**src/rtl/best_move_select.sv**
```systemverilog
// Best-move selector: walks the move list, drives one evaluation per move and keeps the best signed score.
// Optional watchdog on the evaluator wait: define BEST_MOVE_WATCHDOG_EN.
module best_move_select #(
   parameter int MAX_POSITIONS_LOG2 = 8,
   parameter int EVAL_WIDTH         = 22
) (
   input  logic                                clk,
   input  logic                                reset,
   input  logic                                moves_ready,
   input  logic        [MAX_POSITIONS_LOG2-1:0] move_count,
   input  logic                                white_to_move,
   output logic        [MAX_POSITIONS_LOG2-1:0] move_index,
   output logic                                eval_start,
   input  logic signed [EVAL_WIDTH-1:0]         eval,
   input  logic                                eval_valid,
   output logic                                clear_eval,
   output logic                                clear_moves,
   output logic        [MAX_POSITIONS_LOG2-1:0] best_index,
   output logic signed [EVAL_WIDTH-1:0]         best_eval,
   output logic                                no_moves,
   output logic                                busy,
   output logic                                done,
   output logic                                timeout
);

   localparam logic [2:0] S_IDLE  = 3'd0;
   localparam logic [2:0] S_READ  = 3'd1;
   localparam logic [2:0] S_START = 3'd2;
   localparam logic [2:0] S_WAIT  = 3'd3;
   localparam logic [2:0] S_NEXT  = 3'd4;
   localparam logic [2:0] S_DONE  = 3'd5;
   localparam logic [2:0] S_FLUSH = 3'd6;

   logic [2:0]                     state_q, state_d;
   logic [MAX_POSITIONS_LOG2-1:0]  move_index_q, move_index_d;
   logic [MAX_POSITIONS_LOG2-1:0]  count_q, count_d;
   logic                           white_q, white_d;
   logic [MAX_POSITIONS_LOG2-1:0]  best_index_q, best_index_d;
   logic signed [EVAL_WIDTH-1:0]   best_eval_q, best_eval_d;
   logic                           no_moves_q, no_moves_d;
   logic                           busy_q, busy_d;
   logic                           wd_abort;
   logic                           better;
   logic [MAX_POSITIONS_LOG2:0]    next_index;
`ifdef BEST_MOVE_WATCHDOG_EN
   logic [9:0]                     wdog_q, wdog_d;
   logic                           timeout_q, timeout_d;
`endif

   // Both operands are signed, so this is a full-width two's-complement compare.
   assign better     = white_q ? (eval > best_eval_q) : (eval < best_eval_q);
   assign next_index = {1'b0, move_index_q} + {{MAX_POSITIONS_LOG2{1'b0}}, 1'b1};

   always_comb begin
      // NOTE: every next-state signal takes its held value first, so no path through the case infers a latch.
      state_d      = state_q;
      move_index_d = move_index_q;
      count_d      = count_q;
      white_d      = white_q;
      best_index_d = best_index_q;
      best_eval_d  = best_eval_q;
      no_moves_d   = no_moves_q;
      busy_d       = busy_q;
      wd_abort     = 1'b0;
`ifdef BEST_MOVE_WATCHDOG_EN
      wdog_d       = wdog_q;
      timeout_d    = timeout_q;
`endif
      case (state_q)
         S_IDLE: begin
            if (moves_ready) begin
               count_d      = move_count;
               white_d      = white_to_move;
               move_index_d = '0;
               busy_d       = 1'b1;
               best_index_d = '0;
               best_eval_d  = '0;
               no_moves_d   = (move_count == '0);
`ifdef BEST_MOVE_WATCHDOG_EN
               timeout_d    = 1'b0;
`endif
               state_d      = (move_count == '0) ? S_DONE : S_READ;
            end
         end
         S_READ:  state_d = S_START;
         S_START: begin
`ifdef BEST_MOVE_WATCHDOG_EN
            wdog_d  = '0;
`endif
            state_d = S_WAIT;
         end
         S_WAIT: begin
            if (eval_valid) begin
               if (move_index_q == '0 || better) begin
                  best_index_d = move_index_q;
                  best_eval_d  = eval;
               end
               state_d = S_NEXT;
            end
`ifdef BEST_MOVE_WATCHDOG_EN
            else if (wdog_q == 10'h3FF) begin
               timeout_d = 1'b1;
               wd_abort  = 1'b1;
               state_d   = S_DONE;
            end else begin
               wdog_d = wdog_q + 10'd1;
            end
`endif
         end
         S_NEXT: begin
            if (next_index < {1'b0, count_q}) begin
               move_index_d = next_index[MAX_POSITIONS_LOG2-1:0];
               state_d      = S_READ;
            end else begin
               state_d = S_DONE;
            end
         end
         S_DONE: begin
            busy_d  = 1'b0;
            state_d = S_FLUSH;
         end
         S_FLUSH: state_d = S_IDLE;
         default: state_d = S_IDLE;
      endcase
   end

   // NOTE: reset is asynchronous and every register is cleared, so an interrupted search leaves nothing behind.
   always_ff @(posedge clk or posedge reset) begin
      if (reset) begin
         state_q      <= S_IDLE;
         move_index_q <= '0;
         count_q      <= '0;
         white_q      <= 1'b0;
         best_index_q <= '0;
         best_eval_q  <= '0;
         no_moves_q   <= 1'b0;
         busy_q       <= 1'b0;
`ifdef BEST_MOVE_WATCHDOG_EN
         wdog_q       <= '0;
         timeout_q    <= 1'b0;
`endif
      end else begin
         state_q      <= state_d;
         move_index_q <= move_index_d;
         count_q      <= count_d;
         white_q      <= white_d;
         best_index_q <= best_index_d;
         best_eval_q  <= best_eval_d;
         no_moves_q   <= no_moves_d;
         busy_q       <= busy_d;
`ifdef BEST_MOVE_WATCHDOG_EN
         wdog_q       <= wdog_d;
         timeout_q    <= timeout_d;
`endif
      end
   end

   // Pulses decode straight from the state so they vanish the instant reset asserts.
   assign eval_start  = (state_q == S_START);
   assign clear_eval  = (state_q == S_NEXT) || wd_abort;
   assign clear_moves = (state_q == S_DONE);
   assign done        = (state_q == S_DONE);
   assign move_index  = move_index_q;
   assign best_index  = best_index_q;
   assign best_eval   = best_eval_q;
   assign no_moves    = no_moves_q;
   assign busy        = busy_q;
`ifdef BEST_MOVE_WATCHDOG_EN
   assign timeout     = timeout_q;
`else
   assign timeout     = 1'b0;
`endif

endmodule

```
**config.mk**
```make
export PLATFORM = asap7
export DESIGN_NAME = best_move_select
export DESIGN_NICKNAME = d
export VERILOG_FILES = /design/src/rtl/best_move_select.sv
export SDC_FILE = /design/constraint.sdc
export NUM_CORES = 1
export LEC_CHECK = 0
export ABC_AREA = 0
export BUFFER_PORTS_ARGS = -buffer_cell BUFx2_ASAP7_75t_R
export CAP_MARGIN = 20
export CORE_ASPECT_RATIO = 1.1
export CORE_UTILIZATION = 56
export CORNER = BC
export DETAILED_ROUTE_END_ITERATION = 16
export GPL_TIMING_DRIVEN = 0
export HOLD_SLACK_MARGIN = 8.0
export PLACE_DENSITY = 0.91
export SLEW_MARGIN = 20
export SYNTH_ARGS = -nofsm -noshare
export SYNTH_HDL_FRONTEND = slang
export SYNTH_SLANG_ARGS = --single-unit
```
**constraint.sdc**
```tcl
# times in ps, capacitances in fF
create_clock -name clk -period 369 [get_ports clk]
set_clock_uncertainty 10 [all_clocks]
set_input_delay 36.9 -clock clk [delete_from_list [all_inputs] [get_ports clk]]
set_output_delay 36.9 -clock clk [all_outputs]
set_load 1 [all_outputs]
```
# After elaboration in Yosys (flattened, before gate mapping)
# Index checks and enable logic that the tools add are counted.
[word_totals]
register_bits = 52
inputBits = 35
output_inout_bits = 45
word_cells = 51
[op_classes]
n_addsub = 1
magnitude_cmp = 3
n_eq_ne = 9
muxes = 18
reduce_logical = 12
[op_table]
columns = ["cell", "count"]
rows = [
  ["22-bit two-way mux", 3],
  ["22-bit one-hot mux with 2 select lines", 1],
  ["8-bit two-way mux", 4],
  ["8-bit one-hot mux with 2 select lines", 2],
  ["22-bit greater-than comparator", 1],
  ["22-bit < comparator", 1],
  ["3-bit one-hot mux with 6 select lines", 1],
  ["8-bit logical NOT", 2],
  ["3-bit two-way mux", 4],
  ["8-bit by 1-bit adder with 9-bit output (second input constant)", 1],
  ["9-bit by 8-bit < comparator with 1-bit output", 1],
  ["2-bit != test (second input constant)", 4],
  ["3-bit by 2-bit equality test with 1-bit output (second input constant)", 2],
  ["3-bit equality test (second input constant)", 2],
  ["2-bit AND reduction", 3],
  ["2-bit nonzero test", 3],
  ["4-bit AND reduction", 1],
  ["3-bit by 1-bit equality test with 1-bit output (second input constant)", 1],
  ["3-bit logical NOT", 1],
  ["3-bit AND reduction", 1],
  ["1-bit two-way mux", 2],
  ["1-bit one-hot mux with 2 select lines", 1],
  ["1-bit logical OR", 1],
]

# Logic depth before layout (Yosys ltp)
# Gate-level depths: netlist of the first run.
[logic_depth]
depth_word = 6
depth_mapped = 11
depth_no_buf = 8

# Worst setup path after synthesis of the first run
# No wires, ideal clock.
[synth_path]
kind = "register -> register"
from = "register best_eval_q[11], in the netlist best_eval[11]"
to = "register best_index_q[2], in the netlist best_index[2]"
setup_ps = 15.0
arrival_time_ps = 246.3
required_ps = 344.0
slack_ps = 97.6
stages_incl_launch_ff = 11
n_path_buf = 2
synth_period_minus_slack_ps = 271.4
path_cell_list = "DFFASRHQNx1 -> OA22x2 -> AND4x1 -> AND5x1 -> AND4x1 -> OR5x1 -> OA21x2 -> BUFx6f -> BUFx12f -> NAND3x1 -> NAND2x1"
[synth_via]
elab_chain_cells = 5
elab_cells_between_ends = 6
classes_between = "order compare: 2; eq/ne: 1; mux: 1; reduce/logical: 2"
[synth_lines]
columns = ["item", "line", "source"]
rows = [
  ["from (decl)", "39", "logic signed [EVAL_WIDTH-1:0] best_eval_q, best_eval_d;"],
  ["from (signal assigned)", "148", "best_eval_q <= best_eval_d;"],
  ["22-bit < comparator / 22-bit greater-than comparator (equally long branches)", "51", "assign better = white_q ? (eval > best_eval_q) : (eval < best_eval_q);"],
  ["1-bit two-way mux (*)", "51", ""],
  ["1-bit logical OR (*)", "94", "if (move_index_q == '0 || better) begin"],
  ["2-bit != test (no source line) (*)", "--", ""],
  ["4-bit AND reduction (no source line) (*)", "--", ""],
  ["to (signal assigned)", "147", "best_index_q <= best_index_d;"],
  ["to (decl)", "38", "logic [MAX_POSITIONS_LOG2-1:0] best_index_q, best_index_d;"],
]
# Every way passes the cells marked *; elsewhere a longest branch is shown, timed or not.
# A chain may end at the register's enable or synchronous reset.

# Worst setup path in the final report of the first run
[layout_path]
from = "register best_eval_q[11], in the netlist best_eval[11]"
to = "register best_eval_q[21], in the netlist best_eval[21]"
[layout_via]
elab_chain_cells = 5
elab_cells_between_ends = 6
classes_between = "order compare: 2; eq/ne: 1; mux: 1; reduce/logical: 2"
[layout_lines]
columns = ["item", "line"]
rows = [
  ["22-bit < comparator / 22-bit greater-than comparator (equally long branches)", "51"],
  ["1-bit two-way mux (*)", "51"],
  ["1-bit logical OR (*)", "94"],
  ["2-bit != test (no source line) (*)", "--"],
  ["4-bit AND reduction (no source line) (*)", "--"],
]
# Marks and branches as above.

==> impl_metrics.yaml, run 1 <==
clock_tree:
  cts_setup_buffers: 0
  cts.sink_count: 52
  clockBufferDepth: 2
  cts-resized-gates: 0
  tritoncts: "done"
  htreeDepth: 2
  cts_buffers: 5
  root_buffer: "BUFx2"
  cts-hold-fix-buffers: 53
  path_clk_slew_ps: 40
  clk_latency_ps: 47
detailed_routing:
  vias: 4282
  viasPerCell: 6.70
  finalWirelength_um: 1100
  drtAntennaViolNets: 0
  dr.first_iter.drc_count: 127
  wire_per_inst_um: 1.72
  drc: 0
  dr.pass1.iters: 4
pwr:
  power_density_nw_per_um2: 15700
  ir_worst_vdd_uv: 3950
  p_leak_nw: 33.9
place:
  gp_congestion: 0.567
  dp.cells: 574
  dp_hpwl_um: 779
  port_buffers: 78
logic_synthesis:
  synth_area_um2: 50.3
  synth_compound_area_frac: 0.213
  ys.flop_type: "DFFASRHQNx1"
  ys_ff_latch: 52
  postSynthCellCount: 373
  synth_comb_area_leader: "simple AND/OR/NAND/NOR gates"
  synth_xor_area_frac: 0.0484
  synth_cell_types: 39
  yosys_warnings: 1
  avgSynthCellArea_um2: 0.135
  synthSimpleGateAreaFrac: 0.246
  yosysSeqAreaShare: 0.392
  yosys.area_share.adder: 0.0104
  async_flop_share: 1.00
timing:
  setup_viol: 0
  fmax_mhz: 3400
  finalMaxSlewViolations: 0
  tightest_slew_ps: 171
  relSlewSlack: 0.464
  period_needed_ps: 294
  period_share: 0.798
  fin_setup_tns_ps: 0
  hold_viol_final: 0
  rsz0062_at_grt: "no"
floorplan:
  rows: 36
  die-area_um2: 132
  die_width_um: 11.0
  core_um2: 87.1
  fp.dieH_um: 11.9
  initial_core_util: 0.577
  ios: 80
critical_path:
  worstPathRequired_ps: 389
  crit_fanout: 10
  crit_path_max_incr_delay_ps: 62
  cp_common_cell: "AND4x1"
  crit_slowest_cell: "DFFASRHQNx1"
  worstPathArrival_ps: 315
  startpoint_type: "flop"
  crit_chain: "OA22x2 > AND4x1 > AND5x1 > AND4x1 > OR5x1 > OA21x2 > BUFx6f > BUFx4f > AO32x1"
  path_delay_family: "simple AND/OR/NAND/NOR gates"
  worstSetupEndpointType: "flop"
  cp.buffers_inverters: 2
  rrSetupSlack_ps: 75
  crit_type: "flop to flop"
global_routing:
  groute.usage.overall: 0.102
  grt_pass1_wl_um: 1780
  grt_pass1_vias: 3972
  grt_start_max_net_pins: 53
  grt_overflow: 0
hold_path:
  hold_class: "input port to flop"
layout:
  drive_gt1_frac: 0.420
  finalNonFillerCells: 639
  fill_cells: 411
  syn_to_final_growth_pct: 29.5
  multiInputGateArea_um2: 26.1
  regArea_um2: 19.7
  nets: 601
  diodes: 0
flow_run:
  drv_cap: 0
outcome:
  outcome: "completed"
[where the power goes]
part           leakage, nW  total (W)  internal (W)  switching [W]
Sequential            5.60   0.000307      0.000250      0.0000575
Clock                0.429   0.000100     0.0000253      0.0000751
Combinational         27.9   0.000613      0.000294       0.000319
[cell usage after synthesis (all sizes together), types with 7 or more instances]
library cell | instances | area, um2
OA211 | 7 | 0.816
AND4 | 10 | 1.02
NOR2 | 26 | 2.27
BUF | 22 | 1.95
OR3 | 11 | 0.962
AO32 | 23 | 2.68
AO21 | 15 | 1.31
AND3 | 11 | 0.962
NAND2 | 24 | 2.16
OR2 | 18 | 1.57
INV | 56 | 2.46
DFFASRHQN | 52 | 19.7
XOR2 | 12 | 1.95
OA21 | 19 | 1.94
OAI21 | 8 | 0.933
AO22 | 8 | 1.05
[per-layer routing]
| layer | GRT usage | routed length, um | vias up |
|---|---|---|---|
| M7 | 0 | 0 | - |
| M4 | 0.0228 | 117 | 54 |
| M3 | 0.225 | 574 | 316 |
| M2 | 0.218 | 359 | 2289 |
| M6 | 0 | 0 | 0 |
| M1 | - | - | 1621 |
| M5 | 0.0314 | 49 | 2 |
[area by class of cell]
| type | instances | share of cell area |
|---|---|---|
| Clock inverter | 3 | 0.00426 |
| Tie cell | 53 | 0.0356 |
| Inverter | 56 | 0.0381 |
| Timing Repair Buffer | 135 | 0.151 |
| Buffer | 22 | 0.0300 |
| Clock buffer | 5 | 0.00560 |
| Multi-Input combinational cell | 241 | 0.400 |
| Sequential cell | 52 | 0.303 |
| Tap cell | 72 | 0.0323 |
[through the flow]
step	area [um2]	hold slack (ps)	utilization	total power, W	setup slack (ps)
6_report	65.1	8.28	0.747	0.00102	74.6
5_1_grt	65.1	8.08	0.747	0.00106	68.8
4_1_cts	64.8	8.03	0.744	0.00101	78.3
3_5_place_dp	60.3	28.3	0.692	0.000905	86.3
3_3_place_gp	60.3	28.3	0.692	0.000896	87.2
2_1_floorplan	52.5	27.1	-	0.000798	97.6
[placed cells by master, fill, tap and decap left out, drive strengths merged, types with 7 or more instances in the layout]
master     netlist  routed
BUF             22     162
INV             56      59
DFFASRHQN       52      52
TIEHI            1      52
NOR2            26      26
NAND2           24      24
AO32            23      23
OA21            19      19
OR2             18      18
AO21            15      15
XOR2            12      12
AND3            11      11
OR3             11      11
AND4            10      10
AO22             8       8
OAI21            8       8
OA211            7       7
[registers in the layout (all words and copies together) (netlist names)]
name        flops
no_moves        1
move_index      8
state_q         3
best_index      8
busy            1
white_q         1
count_q         8
best_eval      22
[worst register-to-register path: cells and delay by family, from the launching register on]
family | cells | stage delay [ps]
buffers and inverters | 2 | 36
AND/OR/NAND/NOR | 4 | 106
flip-flops | 1 | 62
AO/OA/AOI/OAI | 3 | 66
[logic make-up (layout without fill, tap and decap cells)]
logic type | after synthesis | after routing
and+or+nand+nor | 128 | 128
other | 2 | 53
buffers and inverters | 78 | 221
xor gates and xnor gates | 15 | 15
adders and majority gates | 4 | 4
AOI/OAI and AO/OA | 94 | 94
DFF | 52 | 52
[final timing paths]
kind	cells after the start	from	end
max	9	best_eval[11]	best_eval[21]
min	3	eval[13]	best_eval[13]
max reg2reg	9	best_eval[11]	best_eval[21]
min reg2reg	1	busy	busy
max in group asynchronous	2	reset	count_q[1]
min in group asynchronous	2	reset	no_moves
Power figures use the tool's default switching activity.
==> inputs of run 2 (changes only) <==
==> constraint.sdc (replaced) <==
# times in ps, capacitances in fF
create_clock -name clk -period 280 [get_ports clk]
set_clock_uncertainty 10 [all_clocks]
set_input_delay 28 -clock clk [delete_from_list [all_inputs] [get_ports clk]]
set_output_delay 28 -clock clk [all_outputs]
set_load 1 [all_outputs]
==> run 2 against run 1 <==
  * The flow now finishes with violations (setup timing)
  * Clock power grew 32%
  * Register-to-register slack lost 78 ps
  * Hold slack better by 1.7 ps
  * Largest cell class unchanged
  * Worst setup slack got worse by 78 ps
  * Power is 42% higher
  * Utilization up 4.0 points
  * Clock-buffer cell count unchanged
  * Maximum frequency increased by 4.0%
==> impl_metrics.yaml, run 2 (synthesized netlist as in run 1, its figures left out) <==
outcome:
  outcome: "complete, but fails checks"
  violations: "setup timing"
clock_tree:
  clockBufferDepth: 2
  clk_latency_ps: 46
  tritoncts: "done"
  path_clk_slew_ps: 39
  htreeDepth: 2
  cts.sink_count: 52
  cts_buffers: 5
  root_buffer: "BUFx2"
timing:
  relSlewSlack: 0.457
  rsz0062_at_grt: "yes"
  hold_viol_final: 0
  setup_ws_ps: -3.09
  setup_viol: 23
  fmax_mhz: 3530
  tightest_slew_ps: 174
  period_needed_ps: 283
  period_share: 1.01
  finalMaxSlewViolations: 0
detailed_routing:
  dr.pass1.iters: 4
  viasPerCell: 6.73
  dr_wl_m4_um: 140
  wire_per_inst_um: 1.84
  dr.first_iter.drc_count: 129
  drtAntennaViolNets: 0
  drc: 0
  finalWirelength_um: 1240
  m2_length_um: 384
  wl_m3_um: 667
  vias: 4553
critical_path:
  rrSetupSlack_ps: -3
  crit_type: "flop to flop"
  crit_fanout: 10
  worstSetupEndpointType: "flop"
  path_delay_family: "simple AND/OR/NAND/NOR gates"
  crit_chain: "OA22x2 > AND4x1 > AND5x1 > AND4x1 > OR5x1 > OA21x2 > BUFx6f > BUFx6f > AO32x1"
  crit_path_max_incr_delay_ps: 56
  startpoint_type: "flop"
  crit_slowest_cell: "DFFASRHQNx1"
  cp.buffers_inverters: 2
  worstPathRequired_ps: 300
  worstPathArrival_ps: 303
flow_run:
  drv_cap: 0
layout:
  final_cell_mix: "BUFx2 (172), INVx1 (54), DFFASRHQNx1 (52), TIEHIx1 (52), NOR2x1 (26)"
  drive_gt1_frac: 0.456
  nets: 639
  largest_register_ff_count: 22
  layout_commonest_cell: "BUFx2"
  diodes: 0
  final_area_um2: 68.6
  fill_cells: 353
  syn_to_final_growth_pct: 36.4
place:
  dp_hpwl_um: 779
  port_buffers: 78
  dpl_cell_area_um2: 60.3
  gp_congestion: 0.567
hold_path:
  hold_class: "input port to flop"
global_routing:
  groute.usage.overall: 0.108
  grt_pass1_wl_um: 1890
  grt_start_max_net_pins: 53
  grt_overflow: 0
  grt_pass1_vias: 4136
pwr:
  p_total_w: 0.00145
  p_leak_nw: 37.8
  ir_worst_vdd_uv: 5390
  power_density_nw_per_um2: 21100
floorplan:
  ios: 80
  initial_core_util: 0.577
  fp.dieH_um: 11.9
  rows: 36
  core_um2: 87.1
  die_width_um: 11.0
  die-area_um2: 132
==> run 2: path summary, 6_finish.rpt <==
kind | from | end | depth (start not counted)
worst max-delay path | best_eval[10] | best_eval[18] | 9
worst max register to register | best_eval[10] | best_eval[18] | 9
min in group asynchronous | reset | no_moves | 3
max in group asynchronous | reset | count_q[1] | 3
worst min register to register | busy | busy | 1
worst min-delay path | move_count[1] | count_q[1] | 4
==> run 2: metrics by stage <==
stage | setup WS [ps] | setup TNS, ps | hold WS, ps | utilization | instances
detailed placement | -2.67 | -30.7 | 28.3 | 0.692 | 574
CTS | 1.57 | 0 | 8.35 | 0.767 | 660
global placement | -1.81 | -12.6 | 28.3 | 0.692 | 574
global route | -6.85 | -129 | 8.36 | 0.787 | 677
floorplan | 8.65 | 0 | 22.5 | - | 424
finish | -3.09 | -29.5 | 9.93 | 0.787 | 677
==> run 2: routing by layer <==
layer | vias up | track usage
M7 | - | 0
M6 | 0 | 0
M5 | 2 | 0.0327
M4 | 56 | 0.0237
M3 | 375 | 0.240
M2 | 2423 | 0.231
M1 | 1697 | -
==> run 2: repair_timing <==
item	in CTS	in global routing
hold endpoints to repair	35	14
endpoints found under the setup margin	28	32
gates resized for setup	0	11
cloned	1	3
setup buffers	11	8
pin swaps	3	33
hold buffers	66	6
==> run 2: report_power, final <==
group	leakage [nW]	internal, W	total, W	switching [W]
logic	31.8	0.000457	0.000921	0.000464
registers	5.60	0.000329	0.000395	0.0000662
clock network	0.429	0.0000335	0.000132	0.0000986
==> run 2: final cells by class <==
class / count / area [um2] / area share
tap: 72 / 2.10 / 0.0306
timing repair buffer: 173 / 13.2 / 0.192
clock buffer: 5 / 0.365 / 0.00532
clock inverter: 3 / 0.277 / 0.00404
multi-input combinational: 241 / 26.1 / 0.380
sequential: 52 / 19.7 / 0.287
buffer: 22 / 2.10 / 0.0306
tie: 53 / 2.32 / 0.0338
inverter: 56 / 2.48 / 0.0361
==> run 2: worst min-delay path, stage by stage <==
cell,delay (ps)
BUFx2,10
BUFx2,13
BUFx2,12
OA21x2,16
==> inputs of run 3 (changes only) <==
--- a/config.mk
+++ b/config.mk
@@ -6,7 +6,7 @@
 export NUM_CORES = 1
 export LEC_CHECK = 0
 export ABC_AREA = 0
-export BUFFER_PORTS_ARGS = -buffer_cell BUFx2_ASAP7_75t_R
+export BUFFER_PORTS_ARGS = -buffer_cell BUFx4_ASAP7_75t_R
 export CAP_MARGIN = 20
 export CORE_ASPECT_RATIO = 1.1
 export CORE_UTILIZATION = 56
==> run 3 against run 2 <==
  * The run still ends with setup timing unresolved
  * Design area rose by 1.1%
  * Combinational power fell by 2.5%
  * First-iteration DRC count fell by 28%
  * Routed wire length fell by 9.0%
  * Die area did not move
  * Maximum frequency rose by 0.14%
  * Global-route usage fell by 0.29 points
  * Final cell count fell by 2.5%
  * Clock-buffer cell count did not move
  * Sequential share of layout area fell by 0.31 points
  * Utilization rose by 0.85 points
  * Clock power barely moved
  * Largest cell class unchanged
==> impl_metrics.yaml, run 3 (synthesized netlist as in run 1, its figures left out) <==
outcome:
  outcome: "complete, but fails checks"
  violations: "setup timing"
layout:
  syn_to_final_growth_pct: 37.9
  drive_gt1_frac: 0.440
  final_area_um2: 69.3
  largest_register_ff_count: 22
  fill_cells: 377
  final_cell_mix: "BUFx2 (85), BUFx4 (78), INVx1 (54), DFFASRHQNx1 (52), TIEHIx1 (52)"
  nets: 622
  layout_commonest_cell: "BUFx2"
  diodes: 0
  utilization: 0.796
clock_tree:
  root_buffer: "BUFx2"
  cts.sink_count: 52
  tritoncts: "done"
  clockBufferDepth: 2
  cts_buffers: 5
  htreeDepth: 2
  path_clk_slew_ps: 38
  clk_latency_ps: 44
flow_run:
  drv_cap: 0
critical_path:
  worstPathArrival_ps: 303
  crit_type: "flop to flop"
  startpoint_type: "flop"
  worstPathRequired_ps: 300
  crit_fanout: 10
  worstSetupEndpointType: "flop"
pwr:
  p_leak_nw: 38.9
  ir_worst_vdd_uv: 6230
  p_comb_frac: 0.630
  p_sw_frac: 0.425
  power_frac_clock: 0.092
  p_int_w: 0.000820
  p_seq_frac: 0.278
  power_density_nw_per_um2: 20600
  p_sw_w: 0.000605
place:
  port_buffers: 78
  gp_congestion: 0.564
  dp_hpwl_um: 796
  dpl_cell_area_um2: 62.6
floorplan:
  ios: 80
  fp.dieH_um: 11.9
  initial_core_util: 0.577
  rows: 36
  die_width_um: 11.0
  die-area_um2: 132
  core_um2: 87.1
timing:
  setup_viol: 14
  tightest_slew_ps: 168
  period_share: 1.01
  fmax_mhz: 3540
  setup_ws_ps: -2.70
  rsz0062_at_grt: "yes"
  period_needed_ps: 283
  fin_setup_tns_ps: -18.3
  hold_viol_final: 0
  relSlewSlack: 0.474
  finalMaxSlewViolations: 0
  hold_ws_ps: 10.4
detailed_routing:
  finalWirelength_um: 1130
  drtAntennaViolNets: 0
  vias: 4359
  wire_per_inst_um: 1.71
  dr.first_iter.drc_count: 93
  drc: 0
  viasPerCell: 6.60
  dr.pass1.iters: 3
global_routing:
  grt_overflow: 0
  grt_start_max_net_pins: 53
  groute.usage.overall: 0.106
  grt_pass1_wl_um: 1830
  grt_pass1_vias: 4079
hold_path:
  hold_class: "input port to flop"
==> run 3: per-stage QoR <==
step	std cells	power, W	worst slack (ps)
2_1_floorplan	424	0.00105	8.65
5_1_grt	660	0.00147	-5.63
6_report	660	0.00143	-2.70
3_5_place_dp	574	0.00123	-4.16
4_1_cts	655	0.00140	-0.0142
3_3_place_gp	574	0.00122	-1.44
==> run 3: layout make-up <==
class | count | area [um2] | area share
plain buffers | 22 | 2.10 | 0.0303
multi-input cells | 241 | 26.1 | 0.376
flip-flops and latches | 52 | 19.7 | 0.284
clock buffers | 5 | 0.365 | 0.00526
well taps | 72 | 2.10 | 0.0303
clock inverters | 3 | 0.277 | 0.00400
inverters | 56 | 2.48 | 0.0358
tie cells | 53 | 2.32 | 0.0334
repair buffers | 156 | 13.9 | 0.201
==> run 3: per-layer routing <==
metal / part of all wire / vias to the layer above / track usage / wire length [um]
M3: 0.53 / 296 / 0.241 / 598
M6: 0 / 0 / 0 / 0
M4: 0.10 / 50 / 0.0258 / 118
M5: 0.037 / 0 / 0.0230 / 42
M1: - / 1664 / - / -
M2: 0.33 / 2349 / 0.222 / 372
M7: 0 / - / 0 / 0
==> run 3: path summary, 6_finish.rpt <==
path | from | endpoint | slack [ps] | depth (start not counted)
min in group asynchronous | reset | best_eval[2] | 12 | 2
hold / removal | eval_valid | state_q[1] | 10 | 4
max in group asynchronous | reset | best_index[6] | 213 | 2
setup / recovery | best_eval[11] | best_index[6] | -3 | 10
setup reg to reg | best_eval[11] | best_index[6] | -3 | 10
hold reg to reg | busy | busy | 29 | 1
==> run 3: power groups by stage <==
stage	registers, W	logic [W]	clock network, W
final	0.000397	0.000898	0.000131
after global routing	0.000402	0.000932	0.000140
after CTS	0.000396	0.000873	0.000131
after detailed placement	0.000411	0.000821	0
after global placement	0.000410	0.000810	0
after floorplan	0.000403	0.000649	0
==> run 3: repair_timing <==
action | CTS | global route
gates resized for setup | 2 | 3
cloned | 1 | 0
hold buffers | 62 | 1
hold endpoints to repair | 33 | 1
endpoints found under the setup margin | 28 | 29
setup buffers | 10 | 4
pin swaps | 7 | 3
==> run 3: critical path, cell delays in order (launching register included) <==
cell and delay, ps:
DFFASRHQNx1 57, OA22x2 22, AND4x1 25, AND5x1 31, AND4x1 29, OR5x1 17, OA21x2 23, BUFx6f 17
BUFx12f 15, NAND3x1 9, NAND2x1 11
